==> src/rtl/elevator_pkg.sv <==
// Shared types and constants for the elevator motion controller.
package elevator_pkg;

    localparam int NUM_FLOORS = 7;
    localparam int FLOOR_W    = 3;

    typedef logic [FLOOR_W-1:0] floor_t;

    typedef enum logic [1:0] {
        IDLE,
        MOVE,
        ARRIVE,
        DOOR_OPEN
    } motion_state_t;

    localparam floor_t TOP_FLOOR = floor_t'(NUM_FLOORS - 1);

    function automatic logic [NUM_FLOORS-1:0] floor_onehot(input floor_t f);
        logic [NUM_FLOORS-1:0] one;
        one = 1;
        return one << f;
    endfunction

endpackage

==> src/rtl/elevator_timer.sv <==
// Loadable 8-bit down-counter; load wins over enable and the count holds at zero.
module elevator_timer (
    input  logic       clk,
    input  logic       rst,
    input  logic       load,
    input  logic       en,
    input  logic [7:0] load_val,
    output logic       zero
);

    logic [7:0] count_q, count_d;

    always_comb begin
        count_d = count_q;
        if (load)
            count_d = load_val;
        else if (en && count_q != 8'd0)
            count_d = count_q - 8'd1;
    end

    always_ff @(posedge clk) begin
        if (rst)
            count_q <= 8'd0;
        else
            count_q <= count_d;
    end

    assign zero = (count_q == 8'd0);

endmodule

==> src/rtl/elevator_motion_ctrl.sv <==
// Elevator car motion FSM: travels one floor at a time, opens the door at requested
// floors and refuses moves that would leave the shaft.
module elevator_motion_ctrl
    import elevator_pkg::*;
#(
    parameter int TRAVEL_CYCLES = 8,
    parameter int DOOR_CYCLES   = 4
) (
    input  logic                  clk,
    input  logic                  rst,
    input  logic [NUM_FLOORS-1:0] queue_status,
    input  logic                  next_up_ndown,
    input  logic                  queue_empty,
    input  logic                  door_hold,
    output logic [FLOOR_W-1:0]    current_floor,
    output logic                  current_up_ndown,
    output logic                  moving,
    output logic                  door_open,
    output logic [NUM_FLOORS-1:0] clear_req,
    output logic                  bound_err
);

    motion_state_t         state_q, state_d;
    floor_t                floor_q, floor_d;
    logic                  dir_q, dir_d;
    logic                  moving_q, moving_d;
    logic                  door_q, door_d;
    logic [NUM_FLOORS-1:0] clr_q, clr_d;
    logic                  berr_q, berr_d;

    logic travel_load, travel_zero;
    logic door_load, door_zero;
    logic req_here, rereq, blocked;

    assign req_here = queue_status[floor_q];
    // The queue only drops the bit at the end of the pulse cycle, so a request
    // seen while its own clear is in flight is not a new request.
    assign rereq    = req_here && !clr_q[floor_q];
    assign blocked  = next_up_ndown ? (floor_q == TOP_FLOOR) : (floor_q == floor_t'(0));

    always_comb begin
        state_d     = state_q;
        floor_d     = floor_q;
        dir_d       = dir_q;
        clr_d       = '0;
        berr_d      = berr_q;
        travel_load = 1'b0;
        door_load   = 1'b0;
        case (state_q)
            IDLE, ARRIVE: begin
                if (req_here) begin
                    state_d   = DOOR_OPEN;
                    door_load = 1'b1;
                    clr_d     = floor_onehot(floor_q);
                end else if (!queue_empty) begin
                    if (blocked) begin
                        berr_d  = 1'b1;
                        state_d = IDLE;
                    end else begin
                        dir_d       = next_up_ndown;
                        state_d     = MOVE;
                        travel_load = 1'b1;
                    end
                end else begin
                    state_d = IDLE;
                end
            end
            MOVE: begin
                if (travel_zero) begin
                    floor_d = dir_q ? floor_q + floor_t'(1) : floor_q - floor_t'(1);
                    state_d = ARRIVE;
                end
            end
            DOOR_OPEN: begin
                if (door_hold || rereq) begin
                    door_load = 1'b1;
                    if (rereq)
                        clr_d = floor_onehot(floor_q);
                end else if (door_zero) begin
                    state_d = IDLE;
                end
            end
            default: state_d = IDLE;
        endcase
        moving_d = (state_d == MOVE);
        door_d   = (state_d == DOOR_OPEN);
    end

    always_ff @(posedge clk) begin
        if (rst) begin
            state_q  <= IDLE;
            floor_q  <= '0;
            dir_q    <= 1'b1;
            moving_q <= 1'b0;
            door_q   <= 1'b0;
            clr_q    <= '0;
            berr_q   <= 1'b0;
        end else begin
            state_q  <= state_d;
            floor_q  <= floor_d;
            dir_q    <= dir_d;
            moving_q <= moving_d;
            door_q   <= door_d;
            clr_q    <= clr_d;
            berr_q   <= berr_d;
        end
    end

    elevator_timer u_travel_timer (
        .clk      (clk),
        .rst      (rst),
        .load     (travel_load),
        .en       (state_q == MOVE),
        .load_val (8'(TRAVEL_CYCLES - 1)),
        .zero     (travel_zero)
    );

    elevator_timer u_door_timer (
        .clk      (clk),
        .rst      (rst),
        .load     (door_load),
        .en       (state_q == DOOR_OPEN),
        .load_val (8'(DOOR_CYCLES - 1)),
        .zero     (door_zero)
    );

    assign current_floor    = floor_q;
    assign current_up_ndown = dir_q;
    assign moving           = moving_q;
    assign door_open        = door_q;
    assign clear_req        = clr_q;
    assign bound_err        = berr_q;

endmodule

==> config.mk <==
export PLATFORM = ihp-sg13g2
export DESIGN_NAME = elevator_motion_ctrl
export DESIGN_NICKNAME = d
export VERILOG_FILES = /design/src/rtl/elevator_pkg.sv /design/src/rtl/elevator_timer.sv /design/src/rtl/elevator_motion_ctrl.sv
export SDC_FILE = /design/constraint.sdc
export NUM_CORES = 1
export LEC_CHECK = 0
export BUFFER_PORTS_ARGS = -buffer_cell sg13g2_buf_2
export CAP_MARGIN = 10
export CORE_MARGIN = 20
export CORE_UTILIZATION = 62
export CTS_CLUSTER_SIZE = 5
export DETAILED_ROUTE_END_ITERATION = 10
export PLACE_DENSITY = 0.86
export SETUP_SLACK_MARGIN = 0.4
export SLEW_MARGIN = 0
export SYNTH_ARGS = -nofsm -noshare
export SYNTH_HDL_FRONTEND = slang
export SYNTH_HIERARCHICAL = 1
export SYNTH_SLANG_ARGS = --single-unit
==> constraint.sdc <==
create_clock -name clk -period 4.03 [get_ports clk]
set_input_delay 0.2015 -clock clk [delete_from_list [all_inputs] [get_ports clk]]
set_output_delay 0.2015 -clock clk [all_outputs]
set_load 0.1 [all_outputs]
==> ihp-sg13g2_excerpts/config.mk <==
# Some lines of ihp-sg13g2/config.mk
# The design's config.mk overrides what is set with ?=.
export DONT_USE_CELLS += \
sg13g2_lgcp_1 \
sg13g2_sighold \
sg13g2_slgcp_1 \
sg13g2_dfrbp_2
export CORE_MARGIN ?= 17.5
export PLACE_DENSITY ?= 0.65
export MIN_ROUTING_LAYER    ?= Metal2
export MAX_ROUTING_LAYER    ?= Metal5
==> ihp-sg13g2_excerpts/tech.lef <==
# Some lines of ihp-sg13g2/lef/sg13g2_tech.lef
LAYER Metal1
  TYPE ROUTING ;
  DIRECTION HORIZONTAL ;
  PITCH 0.42 ;
  WIDTH 0.16 ;
END Metal1
LAYER Metal2
  TYPE ROUTING ;
  DIRECTION VERTICAL ;
  PITCH 0.48 ;
  WIDTH 0.20 ;
END Metal2
LAYER Metal3
  TYPE ROUTING ;
  DIRECTION HORIZONTAL ;
  PITCH 0.42 ;
  WIDTH 0.20 ;
END Metal3
LAYER Metal4
  TYPE ROUTING ;
  DIRECTION VERTICAL ;
  PITCH 0.48 ;
  WIDTH 0.20 ;
END Metal4
LAYER Metal5
  TYPE ROUTING ;
  DIRECTION HORIZONTAL ;
  PITCH 0.42 ;
  WIDTH 0.20 ;
END Metal5
# Some lines of ihp-sg13g2/lef/sg13g2_stdcell.lef
SITE CoreSite
  CLASS CORE ;
  SIZE 0.48 BY 3.78 ;
END CoreSite
==> ihp-sg13g2_excerpts/setRC.tcl <==
# Some lines of ihp-sg13g2/setRC.tcl
# Resistance in kohm and capacitance in pF, per um of wire. Final timing uses extracted values instead.
set_layer_rc -layer Metal2 -resistance 2.53519E-03 -capacitance 1.69121E-04
set_layer_rc -layer Metal3 -resistance 1.54329E-03 -capacitance 1.82832E-04
set_layer_rc -layer Metal4 -resistance 6.31424E-04 -capacitance 1.66454E-04
set_layer_rc -layer Metal5 -resistance 6.84051E-04 -capacitance 8.57431E-05
set_wire_rc -signal -resistance 2.07259E-03 -capacitance 1.73072E-04
set_wire_rc -clock -resistance 2.48603E-03 -capacitance 1.44812E-04
==> ihp-sg13g2_excerpts/cells.lib <==
/* An excerpt, not the whole library; the values are those that the flow read. Cells: for some kinds
   of gate, the type with the most total area after synthesis of the first run. It also covers part
   of the worst setup path after synthesis of the first run. Delay tables are given for some arcs of
   that path. Everything else is left out. */
/* ihp-sg13g2/lib/sg13g2_stdcell_typ_1p20V_25C.lib */
library (sg13g2_stdcell_typ_1p20V_25C) {
  delay_model : table_lookup;
  capacitive_load_unit (1,pf);
  leakage_power_unit : "1pW";
  time_unit : "1ns";
  voltage_unit : "1V";
  input_threshold_pct_fall : 50;
  input_threshold_pct_rise : 50;
  nom_temperature : 25;
  nom_voltage : 1.2;
  output_threshold_pct_fall : 50;
  output_threshold_pct_rise : 50;
  slew_lower_threshold_pct_fall : 20;
  slew_lower_threshold_pct_rise : 20;
  slew_upper_threshold_pct_fall : 80;
  slew_upper_threshold_pct_rise : 80;
  operating_conditions (sg13g2_stdcell_typ_1p20V_25C) {
    process : 1;
    temperature : 25;
    voltage : 1.2;
  }
  lu_table_template (TIMING_DELAY_7x7ds1) {
    variable_1 : input_net_transition;
    variable_2 : total_output_net_capacitance;
  }
  cell (sg13g2_a21oi_1) {
    area : 9.072;
    cell_leakage_power : 114.477;
    pin (Y) {
      direction : "output";
      function : "!((A1*A2)+B1)";
    }
    pin (A1) {
      direction : "input";
      capacitance : 0.00301392;
    }
    pin (A2) {
      direction : "input";
      capacitance : 0.00304949;
    }
    pin (B1) {
      direction : "input";
      capacitance : 0.00287829;
    }
  }
  cell (sg13g2_and4_1) {
    area : 14.5152;
    pin (X) {
      direction : "output";
      function : "(A*B*C*D)";
      timing () {
        related_pin : "B";
        timing_sense : positive_unate;
        timing_type : combinational;
        cell_rise (TIMING_DELAY_7x7ds1) {
          index_1 ("0.0186, 0.0966, 0.174, 0.3294, 0.6408, 1.263, 2.5074");
          index_2 ("0.001, 0.0234, 0.039, 0.0648, 0.108, 0.18, 0.3");
          values ( \
            "0.127583, 0.210797, 0.255763, 0.328406, 0.44857, 0.647727, 0.979931", \
            "0.157046, 0.240545, 0.285983, 0.35858, 0.478557, 0.678141, 1.0117", \
            "0.18056, 0.26552, 0.311143, 0.383898, 0.504006, 0.703886, 1.036", \
            "0.217087, 0.304998, 0.350972, 0.42413, 0.544678, 0.744496, 1.07682", \
            "0.270831, 0.3647, 0.411112, 0.48413, 0.604255, 0.804193, 1.13718", \
            "0.345623, 0.453648, 0.501508, 0.574126, 0.69408, 0.894551, 1.22651", \
            "0.453219, 0.583462, 0.636456, 0.712449, 0.833553, 1.03429, 1.36555" \
          );
        }
      }
    }
    pin (A) {
      direction : "input";
      capacitance : 0.00236977;
    }
    pin (B) {
      direction : "input";
      capacitance : 0.00249579;
    }
    pin (C) {
      direction : "input";
      capacitance : 0.00249119;
    }
    pin (D) {
      direction : "input";
      capacitance : 0.00249915;
    }
  }
  cell (sg13g2_buf_16) {
    area : 45.36;
    pin (X) {
      direction : "output";
      function : "A";
      timing () {
        related_pin : "A";
        timing_sense : positive_unate;
        timing_type : combinational;
        cell_rise (TIMING_DELAY_7x7ds1) {
          index_1 ("0.0186, 0.0966, 0.174, 0.3294, 0.6408, 1.263, 2.5074");
          index_2 ("0.001, 0.3744, 0.624, 1.0368, 1.728, 2.88, 4.8");
          values ( \
            "0.0559696, 0.129942, 0.174003, 0.246122, 0.366899, 0.567565, 0.901839", \
            "0.09361, 0.168776, 0.212744, 0.284899, 0.405533, 0.606663, 0.940961", \
            "0.118026, 0.195208, 0.238981, 0.311206, 0.431669, 0.632459, 0.966917", \
            "0.153532, 0.234971, 0.278392, 0.350112, 0.470125, 0.670778, 1.00496", \
            "0.20233, 0.294003, 0.336776, 0.408536, 0.527923, 0.72739, 1.06152", \
            "0.267844, 0.375442, 0.419163, 0.490642, 0.60992, 0.808407, 1.14129", \
            "0.357741, 0.487835, 0.534002, 0.609052, 0.728364, 0.926306, 1.25873" \
          );
        }
      }
    }
    pin (A) {
      direction : "input";
      capacitance : 0.0170499;
    }
  }
  cell (sg13g2_dfrbpq_1) {
    area : 48.9888;
    cell_leakage_power : 510.516;
    pin (Q) {
      direction : "output";
      function : "IQ";
      timing () {
        related_pin : "CLK";
        timing_sense : non_unate;
        timing_type : rising_edge;
        cell_rise (TIMING_DELAY_7x7ds1) {
          index_1 ("0.0186, 0.0966, 0.174, 0.3294, 0.6408, 1.263, 2.5074");
          index_2 ("0.001, 0.0234, 0.039, 0.0648, 0.108, 0.18, 0.3");
          values ( \
            "0.156312, 0.221556, 0.264872, 0.336742, 0.456284, 0.655461, 0.98727", \
            "0.193883, 0.259702, 0.303134, 0.374646, 0.494267, 0.693571, 1.02603", \
            "0.219552, 0.28525, 0.328671, 0.400172, 0.519756, 0.718981, 1.05283", \
            "0.258003, 0.323679, 0.367198, 0.438686, 0.558207, 0.75734, 1.0894", \
            "0.313349, 0.378983, 0.422406, 0.494019, 0.613563, 0.812697, 1.14462", \
            "0.389671, 0.455303, 0.498808, 0.570266, 0.689911, 0.889149, 1.22102", \
            "0.492522, 0.55849, 0.601935, 0.673454, 0.793027, 0.992345, 1.32417" \
          );
        }
      }
    }
    pin (CLK) {
      direction : "input";
      capacitance : 0.00276968;
    }
    pin (D) {
      direction : "input";
      capacitance : 0.00141962;
    }
    pin (RESET_B) {
      direction : "input";
      capacitance : 0.00508666;
    }
    ff (IQ,IQN) {
      clear : "RESET_B'";
      clocked_on : "CLK";
      next_state : "D";
    }
  }
  cell (sg13g2_mux2_1) {
    area : 18.144;
    cell_leakage_power : 246.339;
    pin (X) {
      direction : "output";
      function : "(!S*A0)+(S*A1)";
    }
    pin (A0) {
      direction : "input";
      capacitance : 0.00278055;
    }
    pin (A1) {
      direction : "input";
      capacitance : 0.00288461;
    }
    pin (S) {
      direction : "input";
      capacitance : 0.00505031;
    }
  }
  cell (sg13g2_nor2_1) {
    area : 7.2576;
    cell_leakage_power : 82.9235;
    pin (Y) {
      direction : "output";
      function : "!(A+B)";
    }
    pin (A) {
      direction : "input";
      capacitance : 0.00304068;
    }
    pin (B) {
      direction : "input";
      capacitance : 0.00291906;
    }
  }
}
---- Yosys cells after proc, flatten, opt, wreduce, memory -nomap -nowiden ----
Cells that the tools add are included.
operators by class
  reductions and logical operators ........ 19
  shifts and indexed selects .............. 1
  equal/unequal tests ..................... 6
  mux-type cells .......................... 28
  add/sub/neg operators ................... 4
  order comparisons ....................... 1
  bitwise gates (word level) .............. 3
operator list
  kind                                                                  count
  7-bit 2-to-1 mux                                                      3
  8-bit zero test                                                       2
  8-bit nonzero test                                                    2
  8-bit by 1-bit subtractor with 8-bit output, second input constant    2
  2-bit 2-to-1 mux                                                      7
  7-bit one-hot mux with 2 select lines                                 1
  1-bit 2-to-1 mux                                                      10
  3-bit 2-to-1 mux                                                      3
  4-bit AND reduction                                                   2
  1-bit by 3-bit << shifter with 7-bit output, first input constant     1
  1-bit binary-select mux with 3-bit select                             2
  2-bit == test, second input constant                                  3
  2-bit one-hot mux with 3 select lines                                 1
  2-bit OR reduction                                                    3
  2-bit by 1-bit == test with 1-bit output, second input constant       2
  3-bit by 4-bit < comparator with 1-bit output, second input constant  1
  2-bit nonzero test                                                    2
  3-bit by 1-bit adder with 3-bit output, second input constant         1
  3-bit == test, second input constant                                  1
  1-bit logical AND                                                     3
  3-bit zero test                                                       1
  1-bit NOT                                                             3
  3-bit by 1-bit subtractor with 3-bit output, second input constant    1
  2-bit zero test                                                       1
  other kinds (4)                                                       4
storage, ports and cells
  logic and storage cells ................. 73
  input bits .............................. 12
  register bits after elaboration ......... 32
  output and inout port bits .............. 14

---- Longest topological paths before layout ----
Gate-level depths: netlist of the first run.
  word-level depth ........................ 8
  mapped depth ............................ 11
  mapped depth without buffers ............ 9

---- Cells and area by module ----
Netlist of the first run, hierarchy kept.
modules (own cells, without submodules)
  module                area each (sq um)  cells an instance  sequential area each (sq um)  times used
  elevator_timer        912.6              63                 391.9                         2
  elevator_motion_ctrl  1614.8             90                 783.8                         1

---- Worst setup path after synthesis of the first run ----
No wires, ideal clock.
  kind .................................... register to register
  start point ............................. register floor_q[0] (netlist: current_floor[0])
  end point ............................... register u_door_timer.count_q[5]
  cell stages (with the launch flop) ...... 10
  arrival time ............................ 1674 ps
  clock period less this slack ............ 1794 ps
  setup slack ............................. 2236 ps
  data required time ...................... 3910 ps
  path buffers ............................ 3
  library setup time ...................... 120 ps
  cell sequence ........................... dfrbpq_1 -> buf_16 -> mux2_1 -> mux4_1 -> o21ai_1 -> buf_4 -> nand2_1 -> buf_1 -> nand2b_1 -> and4_1
between the ends
  cells in the longest elaborated chain, start to end .. 8
  elaborated cells between the ends (all ways) .. 11
  those cells by class .................... mux (7); reduce/logical (4)
RTL lines
  what                                       line                         source
  start: declaration                         elevator_motion_ctrl.sv:24   floor_t floor_q, floor_d;
  start signal: assignment                   elevator_motion_ctrl.sv:100  floor_q <= floor_d;
  1-bit binary-select mux with 3-bit select  elevator_motion_ctrl.sv:38   assign rereq = req_here && !clr_q[floor_q];
  1-bit 2-to-1 mux (implied by the code)     elevator_motion_ctrl.sv:38
  1-bit zero test                            elevator_motion_ctrl.sv:38
  1-bit logical AND                          elevator_motion_ctrl.sv:38
  1-bit logical OR                           elevator_motion_ctrl.sv:75   if (door_hold || rereq) begin
  1-bit 2-to-1 mux                           elevator_motion_ctrl.sv:75
  1-bit one-hot mux with 2 select lines *    elevator_motion_ctrl.sv:49   case (state_q)
  named net door_load                        elevator_motion_ctrl.sv:32   logic door_load, door_zero;
  2-bit OR reduction (no source line) *      n/a
  end signal: assignment                     elevator_timer.sv:25         count_q <= count_d;
  end: declaration                           elevator_timer.sv:11         logic [7:0] count_q, count_d;
Mark *: on every way through the listed nets, which the timed path passes. The rest lies on a longest branch. The select of a mux whose other input is x is not followed.
A chain may end at the register's enable or synchronous reset.

---- Worst setup path after layout of the first run ----
  start point ............................. register floor_q[0] (netlist: current_floor[0])
  end point ............................... register u_door_timer.count_q[1]
between the ends
  cells in the longest elaborated chain, start to end .. 8
  elaborated cells between the ends (all ways) .. 12
  those cells by class .................... mux (8); reduce/logical (4)
RTL lines
  what                                                    line
  1-bit binary-select mux with 3-bit select               elevator_motion_ctrl.sv:38
  1-bit 2-to-1 mux (implied by the code)                  elevator_motion_ctrl.sv:38
  1-bit zero test                                         elevator_motion_ctrl.sv:38
  1-bit logical AND                                       elevator_motion_ctrl.sv:38
  1-bit logical OR                                        elevator_motion_ctrl.sv:75
  1-bit 2-to-1 mux                                        elevator_motion_ctrl.sv:75
  1-bit one-hot mux with 2 select lines *                 elevator_motion_ctrl.sv:49
  named net door_load                                     elevator_motion_ctrl.sv:32
  2-bit 2-to-1 mux or 2-bit nonzero test (tied branches)  n/a
Marked as above.

---- Cells and area after synthesis of the first run, for the excerpt's cell types ----
instances and area
  cell                           count  total area (sq um)
  dfrbpq_1                       32     1567.6
  nor2_1                         27     196.0
  mux2_1                         8      145.2
  a21oi_1                        15     136.1
  buf_16                         1      45.4
  and4_1                         2      29.0
  types not in the excerpt (27)  131    1320.8
  all cells                      216    3440.0

---- Worst setup path after synthesis of the first run, arc by arc ----
No wires, ideal clock.
start of the path
  kind .................................... register to register
  clock arrival at the launching flip-flop .. 0.0000 ns
arcs
  cell      arc       edge in and out  input transition (ns)  load capacitance (pF)  cell delay (ns)
  dfrbpq_1  CLK to Q  rise to rise     0.0000                 0.1173                 0.4730
  buf_16    A to X    rise to rise     0.4798                 0.0422                 0.1866
  mux2_1    S to X    rise to fall     0.0445                 0.0028                 0.1550
  mux4_1    A3 to X   fall to fall     0.0342                 0.0145                 0.2265
  o21ai_1   B1 to Y   fall to rise     0.0749                 0.0039                 0.0551
  buf_4     A to X    rise to rise     0.0767                 0.0238                 0.1208
  nand2_1   A to Y    rise to fall     0.0428                 0.0163                 0.1055
  buf_1     A to X    fall to fall     0.1046                 0.0288                 0.1564
  nand2b_1  B to Y    fall to rise     0.0965                 0.0025                 0.0579
  and4_1    B to X    rise to rise     0.0410                 0.0014                 0.1376
at the end point
  arrival time ............................ 1.6744 ns
  data required time ...................... 3.9101 ns
  setup slack ............................. 2.2358 ns

==> results of run 1 <==
==> state kept, by name (all words and copies together) (netlist names) <==
name	count
state_q	2
moving	1
u_door_timer/count_q	8
clear_req	7
current_floor	3
bound_err	1
current_up_ndown	1
u_travel_timer/count_q	8
door_open	1
==> synthesized netlist by cell type (all sizes together), types with 2 or more instances <==
library cell,n
dfrbpq,32
nor2,31
inv,17
a21oi,15
nand2,11
nor2b,10
o21ai,9
a221oi,8
buf,8
mux2,8
nand2b,8
nand4,8
nor4,7
a21o,6
and2,6
nor3,6
and3,4
a22oi,3
nand3,3
tiehi,3
and4,2
mux4,2
nand3b,2
xnor2,2
xor2,2
==> cells by family (layout without fill, tap and decap cells) <==
logic type	after synthesis	in the layout	share of synthesized area, %
mux	10	10	6.43
xor+xnor	4	4	1.69
flops	32	32	45.6
buf+inv	25	64	5.96
other cells	4	48	0.844
compound gates	41	41	12.9
simple gates	100	100	26.6
==> worst max path at each step <==
stage,slack (ns),end,start,cells after the start
detailed placement,2.05,u_door_timer/count_q[1]$_SDFFE_PP0P_,current_floor[0]$_SDFFE_PP0P_,12
global route,1.82,u_door_timer/count_q[1]$_SDFFE_PP0P_,current_floor[0]$_SDFFE_PP0P_,12
global placement,2.14,u_door_timer/count_q[1]$_SDFFE_PP0P_,current_floor[0]$_SDFFE_PP0P_,12
finish,2.01,u_door_timer/count_q[1]$_SDFFE_PP0P_,current_floor[0]$_SDFFE_PP0P_,12
CTS,2.04,u_door_timer/count_q[1]$_SDFFE_PP0P_,current_floor[0]$_SDFFE_PP0P_,12
floorplan,2.24,u_door_timer/count_q[5]$_SDFFE_PP0P_,current_floor[0]$_SDFFE_PP0P_,9
==> metrics by stage <==
step	utilization, %	hold slack [ns]
after floorplan	-	0.257
after global placement	78.9	0.296
after detailed placement	78.9	0.297
after CTS	81.5	0.184
after global routing	81.5	0.188
final	81.5	0.181
==> critical path: stages, from the launching register on <==
cell and delay (ns):
dfrbpq_1 0.24, buf_1 0.16, buf_1 0.15, mux2_1 0.13
mux4_1 0.16, nor2b_1 0.04, o21ai_1 0.30, nand2_1 0.19
buf_1 0.17, inv_1 0.10, nand3_1 0.09, a21oi_1 0.08
a21o_1 0.08
==> power by group <==
part	internal [uW]	switching (uW)
sequential	550	47.8
combinational	170	287
clock	81.4	70.6
total	801	405
==> final cells by class <==
type,count,area share [%]
multi-input cells,155,40.0
flip-flops and latches,32,38.2
tie cells,48,8.50
repair buffers,38,7.84
clock buffers,9,3.19
inverters,17,2.26
==> layout by cell type (no fill, tap or decap), types with 9 or more instances in the layout <==
cell	n
tielo	11
buf_2	25
a21oi_1	15
nor2_1	27
o21ai_1	9
buf_4	9
buf_1	13
inv_1	17
tiehi	37
nand2_1	11
dfrbpq_1	32
==> routing by layer <==
layer | up-vias | global-route usage [%]
Metal2 | 678 | 16.5
Metal4 | 0 | 0
Metal3 | 32 | 10.0
Metal5 | - | 0
Metal1 | 898 | -
==> out/metrics.cfg, run 1 <==
[placed_design]
port_buffers=25
dp_hpwl_um=4260
placed_cell_area_sq_um=3970
numPlacedInstances=290
place_congestion=0.481
place_worst_setup_slack_ns=2.05

[cells_and_area]
diodes=0
layoutNonFillerInstCount=299
drive_gt1_share_pct=13.4
postLayoutCellArea_sq_um=4100
multiInputGateArea_sq_um=1640
regArea_sq_um=1570
num-fill-cells=209
area_delta_synth_final_pct=19.1
final_net_count=313

[route]
drcViolationCount=0
finalWirelength_um=5470
dr_wl_metal3_um=2350
drtAntennaViolNets=0
drt-vias-per-instance=5.38
wl_metal2_um=3010
drt-pass1-iter-count=4
top_layer_used=Metal4
wire_per_inst_um=18.3
num_vias=1608
wl_metal4_um=105
drtIter0Drc=59

[grt]
grt_max_degree=9
grt-ovfl-total=0
grt_use_total_pct=6.44
grt_pass1_vias=1590
grt_pass1_wl_um=9170
antenna_found_initial=0

[clock_tree]
clock_latency_ns=0.22
cts_tree=done
cts_setup_buffers=0
clkSinkCount=32
path_clk_slew_ns=0.04
root_buffer=buf_4
cts.repair.resized=0
clockBufferDepth=2
h-tree-depth=3
postCtsHoldBufs=0
cts_buffers=9

[timing]
fmax_ghz=0.496
finalHoldViolCount=0
tns_ns=0
skew_ns=0.00542
final_max_slew_viol_count=0
fin_crit_sh_pct=50.0
grt_setup_unrepaired=no
slew_headroom_pct=85.5
fin_ws_ns=2.01
setup_viol_count_final=0
fin_crit_ns=2.02
drv_fanout=0
worst_slew_pin_slew_ns=0.364

[critical_path]
reg2reg_from=current_floor[0]$_SDFFE_PP0P_
worstPathRequired_ns=4.13
reg2reg_slack_ns=2.01
cp-end-kind=flip-flop
crit_fanout=8
cp.arrival_ns=2.12
crit_path_start_kind=flip-flop
path_class=flip-flop to flip-flop
r2r.worst_path.cells=12
regToRegEndpoint=u_door_timer/count_q[1]$_SDFFE_PP0P_

[floorplan]
die_x_um=114
die_area_sq_um=13100
dieHeight_um=114
rows=18
io_pins=26
coreArea_sq_um=5030
taps=0
start_util_pct=68.4

[hold_path]
hold_start=rst
holdCritPathClass=input port to flip-flop
holdPathStages=2
holdPathEnd=door_open$_SDFF_PP0_

[synth]
yosysWarnings=5
netlist_instances=216
yosysSeqAreaShare_pct=45.6
yosysUniqueCellTypes=33
synthFlopType=dfrbpq_1
synth-seq-cells=32
synth.area.top_cells=dfrbpq_1 46%, nor2_1 5.7%, mux2_1 4.2%
synth.top_cell.area_share_pct=45.6
postSynthAreaPerCell_sq_um=15.9
synth_top_cell_by_area=dfrbpq_1
netlist_area_sq_um=3440

[pwr]
finalPower_uw=1210
p_leak_uw=0.0799
p_per_area_nw_per_um2=294
irDropWorstVdd_mv=3.42

[outcome]
status=finished, final reports clean

[run]
drv_cap=0

(Power assumes the default switching activity.)
==> inputs of run 2 (changes only) <==
- CORE_UTILIZATION: 62 -> 52
- PLACE_DENSITY: 0.86 -> 0.77
- clock period: 4.03 -> 1.8 ns (I/O delays scaled with it)
==> run 2 against run 1 <==
Against the previous run:
- hold slack got worse by 0.12 ns
- sequential power up 130%
- critical endpoint unchanged
- die area increased by 12%
- first-iteration DRC count rose by 14%
- final cell count grew 8.7%
- largest cell class unchanged
==> out/metrics.cfg, run 2 (same netlist as run 1, synthesis figures left out) <==
[route]
wire_per_inst_um=18.8
drt-vias-per-instance=5.24
drcViolationCount=0
finalWirelength_um=6100
drtIter0Drc=67
num_vias=1702
drtAntennaViolNets=0
drt-pass1-iter-count=4

[hold_path]
holdCritPathClass=input port to flip-flop

[clock_tree]
path_clk_slew_ns=0.04
clock_latency_ns=0.22
clockBufferDepth=2
cts_buffers=9
h-tree-depth=3
clkSinkCount=32
cts_tree=done
root_buffer=buf_4

[timing]
skew_ns=0.00607
slew_headroom_pct=91.3
tns_ns=0
worst_slew_pin_slew_ns=0.217
drv_fanout=0
grt_setup_unrepaired=yes
fmax_ghz=0.704
fin_ws_ns=0.379
fin_crit_ns=1.42
fin_crit_sh_pct=79.0
final_max_slew_viol_count=0
finalHoldViolCount=0
setup_viol_count_final=0

[run]
drv_cap=0

[pwr]
p_leak_uw=0.125
pwr-share-comb_pct=42.8
power.switching_uw=1040
p_per_area_nw_per_um2=686
irDropWorstVdd_mv=4.67
p_int_uw=2020
switching_share_pct=34.0
power_frac_clock_pct=13.2
power.share.sequential_pct=44.0

[grt]
grt_pass1_vias=1645
grt-ovfl-total=0
grt_use_total_pct=6.10
grt_pass1_wl_um=9780
antenna_found_initial=0
grt_max_degree=9

[floorplan]
die_area_sq_um=14700
rows=20
taps=0
die_x_um=121
start_util_pct=56.1
dieHeight_um=121
coreArea_sq_um=6130
io_pins=26

[cells_and_area]
drive_gt1_share_pct=21.2
postLayoutCellArea_sq_um=4470
final_net_count=332
final_cell_mix=37 x tiehi, 33 x buf_1, 27 x dfrbpq_1, 27 x buf_2, 24 x nor2_1
layout_commonest_cell=tiehi
diodes=0
layoutNonFillerInstCount=325
area_delta_synth_final_pct=30.1
num-fill-cells=304

[placed_design]
numPlacedInstances=292
placed_cell_area_sq_um=4030
port_buffers=25
dp_hpwl_um=4500
place_congestion=0.473
place_worst_setup_slack_ns=0.218

[critical_path]
worstPathRequired_ns=1.90
crit_fanout=7
path_class=flip-flop to flip-flop
cp.arrival_ns=1.53
cp-end-kind=flip-flop
crit_path_start_kind=flip-flop

[outcome]
status=finished, final reports clean

==> run 2: area by class of cell <==
class,count,area (sq um),area share [%]
Sequential cell,32,1580,35.2
Multi-Input combinational cell,155,1730,38.7
Clock buffer,16,181,4.06
Inverter,17,107,2.39
Tie cell,48,348,7.79
Timing Repair Buffer,57,528,11.8
==> run 2: worst paths after layout <==
path                                 startpoint                                endpoint  slack, ns  cells past startpoint
hold / removal                              rst  u_travel_timer/count_q[7]$_SDFFE_PP0P_       0.06                      2
hold reg to reg          bound_err$_SDFFE_PP0P_                  bound_err$_SDFFE_PP0P_       0.32                      2
setup reg to reg  current_floor[0]$_SDFFE_PP0P_    u_door_timer/count_q[1]$_SDFFE_PP0P_       0.38                     11
setup / recovery  current_floor[0]$_SDFFE_PP0P_    u_door_timer/count_q[1]$_SDFFE_PP0P_       0.38                     11
==> run 2: per-stage QoR <==
stage	hold WS (ns)	util [%]	power, uW
floorplan	0.146	-	2270
global placement	0.292	65.7	2400
detailed placement	0.302	65.7	2420
CTS	0.0641	71.1	2970
global route	0.0690	73.0	3250
finish	0.0636	73.0	3070
==> run 2: timing repair <==
action / CTS / global route
gates resized for setup: 9 / 13
setup buffers: 13 / 4
hold buffers: 0 / 0
pin swaps: 6 / 7
setup endpoints to repair: 7 / 23
cloned: 0 / 0
==> run 2: routing by layer <==
| metal | vias up | global-route usage, % | routed length (um) |
|---|---|---|---|
| Metal1 | 952 | - | - |
| Metal2 | 713 | 16.6 | 3620 |
| Metal3 | 37 | 8.77 | 2370 |
| Metal4 | 0 | 0 | 106 |
| Metal5 | - | 0 | 0 |
==> run 2: power by group through the flow <==
| stage | sequential [uW] | combinational [uW] | clock [uW] |
|---|---|---|---|
| 3_5_place_dp | 1360 | 1060 | 0 |
| 6_report | 1350 | 1310 | 406 |
| 4_1_cts | 1350 | 1210 | 416 |
| 3_3_place_gp | 1350 | 1050 | 0 |
| 5_1_grt | 1370 | 1420 | 455 |
| 2_1_floorplan | 1480 | 785 | 0 |
==> run 2: critical path: stages (launching register included) <==
cell and delay, ns:
dfrbpq_2 0.22, buf_8 0.10, mux2_1 0.14, mux4_1 0.18, nor2b_2 0.04, o21ai_1 0.13
nand2_2 0.12, buf_8 0.12, inv_8 0.02, nand3_1 0.07, a21oi_1 0.08, a21o_1 0.08
==> inputs of run 3 (changes only) <==
- ABC_AREA: default -> 1
- CORE_UTILIZATION: 52 -> 58
- PLACE_DENSITY: 0.77 -> 0.81
- clock period: 1.8 -> 1.4 ns (I/O delays scaled with it)
==> run 3 against run 2 <==
Against the previous run:
- the flow now finishes with violations (setup timing)
- critical path depth increased by 3
- sequential share of layout area decreased by 2.5 points
- clock skew decreased by 0.00069 ns
- global-route usage increased by 0.95 points
- design area increased by 8.0%
- final cell count increased by 25%
- clock-buffer cell count decreased by 1
- sequential power increased by 32%
- maximum frequency decreased by 0.21%
- clock power increased by 27%
- critical path type unchanged
- critical endpoint is now clear_req[0]$_SDFF_PP0_
==> out/metrics.cfg, run 3 <==
[synth]
yosysSeqAreaShare_pct=43.1
yosysWarnings=5
synthFlopType=dfrbpq_1
yosysUniqueCellTypes=23
synth.area.top_cells=dfrbpq_1 43%, nand2_1 9.2%, nor2_1 7.8%
synth_xor_xnor_area_share_pct=0.798
synth_top_cell_by_area=dfrbpq_1
synth-compound-area-share_pct=11.4
synth.most_common_cell=nand2_1
netlist_area_sq_um=3640
postSynthAreaPerCell_sq_um=13.1
synth_comb_area_leader=simple AND/OR/NAND/NOR gates
netlist_instances=277
synth-seq-cells=32
synth.area.mux_share_pct=0
synthSimpleGateAreaFrac_pct=34.4
synth.top_cell.area_share_pct=43.1
synth_commonest_cells=46 x nand2_1, 39 x nor2_1, 37 x inv_1

[critical_path]
reg2reg_slack_ns=-0.02
r2r.worst_path.cells=14
crit_path_start_kind=flip-flop
reg2reg_from=current_floor[1]$_SDFFE_PP0P_
cp_slowest_stage_delay_ns=0.26
endpoint=clear_req[0]$_SDFF_PP0_
crit_chain=nor2_2, nand2_2, nand2_2, nor2b_1, nor2b_1, nor2_2, buf_1, buf_2, buf_2, buf_2, nand3_1, nand2_2, nand2_2, nor2_2
regToRegEndpoint=clear_req[0]$_SDFF_PP0_
crit_path_frequent_cell=nand2_2
crit_start=current_floor[1]$_SDFFE_PP0P_
worstPathRequired_ns=1.50
cp-end-kind=flip-flop
path_class=flip-flop to flip-flop
crit_fanout=6
cp.arrival_ns=1.52
cp_slowest_cell=dfrbpq_2

[clock_tree]
clock_latency_ns=0.22
clockBufferDepth=2
cts_buffers=9
path_clk_slew_ns=0.04
cts_tree=done
root_buffer=buf_4
h-tree-depth=3
clkSinkCount=32
postCtsHoldBufs=0

[timing]
setup_viol_count_final=3
slew_headroom_pct=91.0
skew_ns=0.00538
finalHoldViolCount=0
fin_crit_sh_pct=102
fin_ws_ns=-0.0244
worst_slew_pin_slew_ns=0.226
drv_fanout=0
grt_setup_unrepaired=yes
final_max_slew_viol_count=0
fmax_ghz=0.702
fin_crit_ns=1.42

[outcome]
failed_checks=setup timing
status=finished, violations left

[floorplan]
die_area_sq_um=14200
rows=20
coreArea_sq_um=5950
taps=0
dieHeight_um=119
die_x_um=119
io_pins=26
start_util_pct=61.1

[cells_and_area]
final_core_util_pct=81.2
multiInputGateArea_sq_um=1820
layout_commonest_cell=buf_1
regArea_sq_um=1580
num-fill-cells=241
drive_gt1_share_pct=29.3
final_cell_mix=40 x buf_1, 38 x buf_2, 37 x tiehi
layoutNonFillerInstCount=406
diodes=0
area_delta_synth_final_pct=32.9
final_net_count=414

[route]
drcViolationCount=0
finalWirelength_um=7430
drt-vias-per-instance=5.15
drt-pass1-iter-count=4
drtAntennaViolNets=0
num_vias=2092
wire_per_inst_um=18.3
drtIter0Drc=146

[grt]
grt_pass1_vias=1987
top_usage_layer=Metal2
antenna_found_initial=0
grtUsagemetal2_pct=19.3
gr-usage-metal3_pct=9.91
grtUsagemetal4_pct=0.306
grt-ovfl-total=0
grt_max_degree=9
grt_pass1_wl_um=11200
grt_use_total_pct=7.05

[placed_design]
dp_hpwl_um=5080
numPlacedInstances=360
place_congestion=0.505
port_buffers=25

[run]
drv_cap=0

[pwr]
irDropWorstVdd_mv=9.43
p_leak_uw=0.0998
p_per_area_nw_per_um2=915

[hold_path]
holdCritPathClass=input port to flip-flop
holdPathStages=2

-- run 3: changes by cell type in the layout (fill, tap and decap cells not counted), sizes merged, moves of 13 or more --
| cell | change |
|---|---|
| buf | +16 |
| inv | +25 |
| nand2 | +45 |
| nand3 | +20 |
| nor2 | +13 |
| o21ai | +16 |
-- run 3: per-stage QoR --
| stage | TNS [ns] | setup WS, ns | power, uW | cell area (sq um) | hold WS [ns] |
|---|---|---|---|---|---|
| floorplan | -0.362 | -0.0522 | 3150 | 4030 | 0.123 |
| global placement | 0 | 0.0666 | 3470 | 4270 | 0.268 |
| detailed placement | 0 | 0.0191 | 3490 | 4270 | 0.280 |
| CTS | 0 | 0.0690 | 4210 | 4680 | 0.0511 |
| global route | -1.58 | -0.113 | 4710 | 4830 | 0.0467 |
| finish | -0.0572 | -0.0244 | 4420 | 4830 | 0.0510 |
-- run 3: final cells by class --
type	instances	share of cell area [%]
tie cells	48	7.21
repair buffers	74	13.2
inverters	42	5.56
multi-input cells	195	37.7
clock buffers	15	3.60
flip-flops and latches	32	32.7
-- run 3: timing repair --
action,4_1_cts,5_1_grt
gates resized for setup,27,22
setup buffers,21,10
pin swaps,13,8
setup endpoints to repair,31,32
-- run 3: critical path, delay by kind of cell, from the launching register on --
family	cells	cell delay, ns
buffers and inverters	4	0.31
flip-flops	1	0.26
AND/OR/NAND/NOR	10	0.75
-- run 3: worst min path at each step --
| stage | from | to | slack (ns) |
|---|---|---|---|
| after floorplan | rst | current_floor[1]$_SDFFE_PP0P_ | 0.12 |
| after global placement | rst | current_floor[1]$_SDFFE_PP0P_ | 0.27 |
| after detailed placement | rst | current_floor[1]$_SDFFE_PP0P_ | 0.28 |
| after CTS | rst | current_floor[1]$_SDFFE_PP0P_ | 0.05 |
| after global routing | rst | u_travel_timer/count_q[2]$_SDFFE_PP0P_ | 0.05 |
| final | rst | current_floor[1]$_SDFFE_PP0P_ | 0.05 |
-- run 3: kinds of logic (layout without fill, tap and decap cells) --
logic type | count (synthesis) | count (layout)
buffers and inverters | 46 | 131
AND/OR/NAND/NOR | 149 | 149
XOR/XNOR | 2 | 2
AO/OA/AOI/OAI | 44 | 44
other | 4 | 48
flip-flops | 32 | 32
-- run 3: routing by layer --
layer / up-vias / wire [um]
Metal1: 1113 / -
Metal2: 914 / 4060
Metal3: 65 / 2930
Metal4: 0 / 440
Metal5: - / 0
-- run 3: power breakdown --
group	internal, uW	total [uW]	switching (uW)
logic	818	2120	1300
clock network	283	517	234
registers	1630	1780	151
total	2730	4420	1690
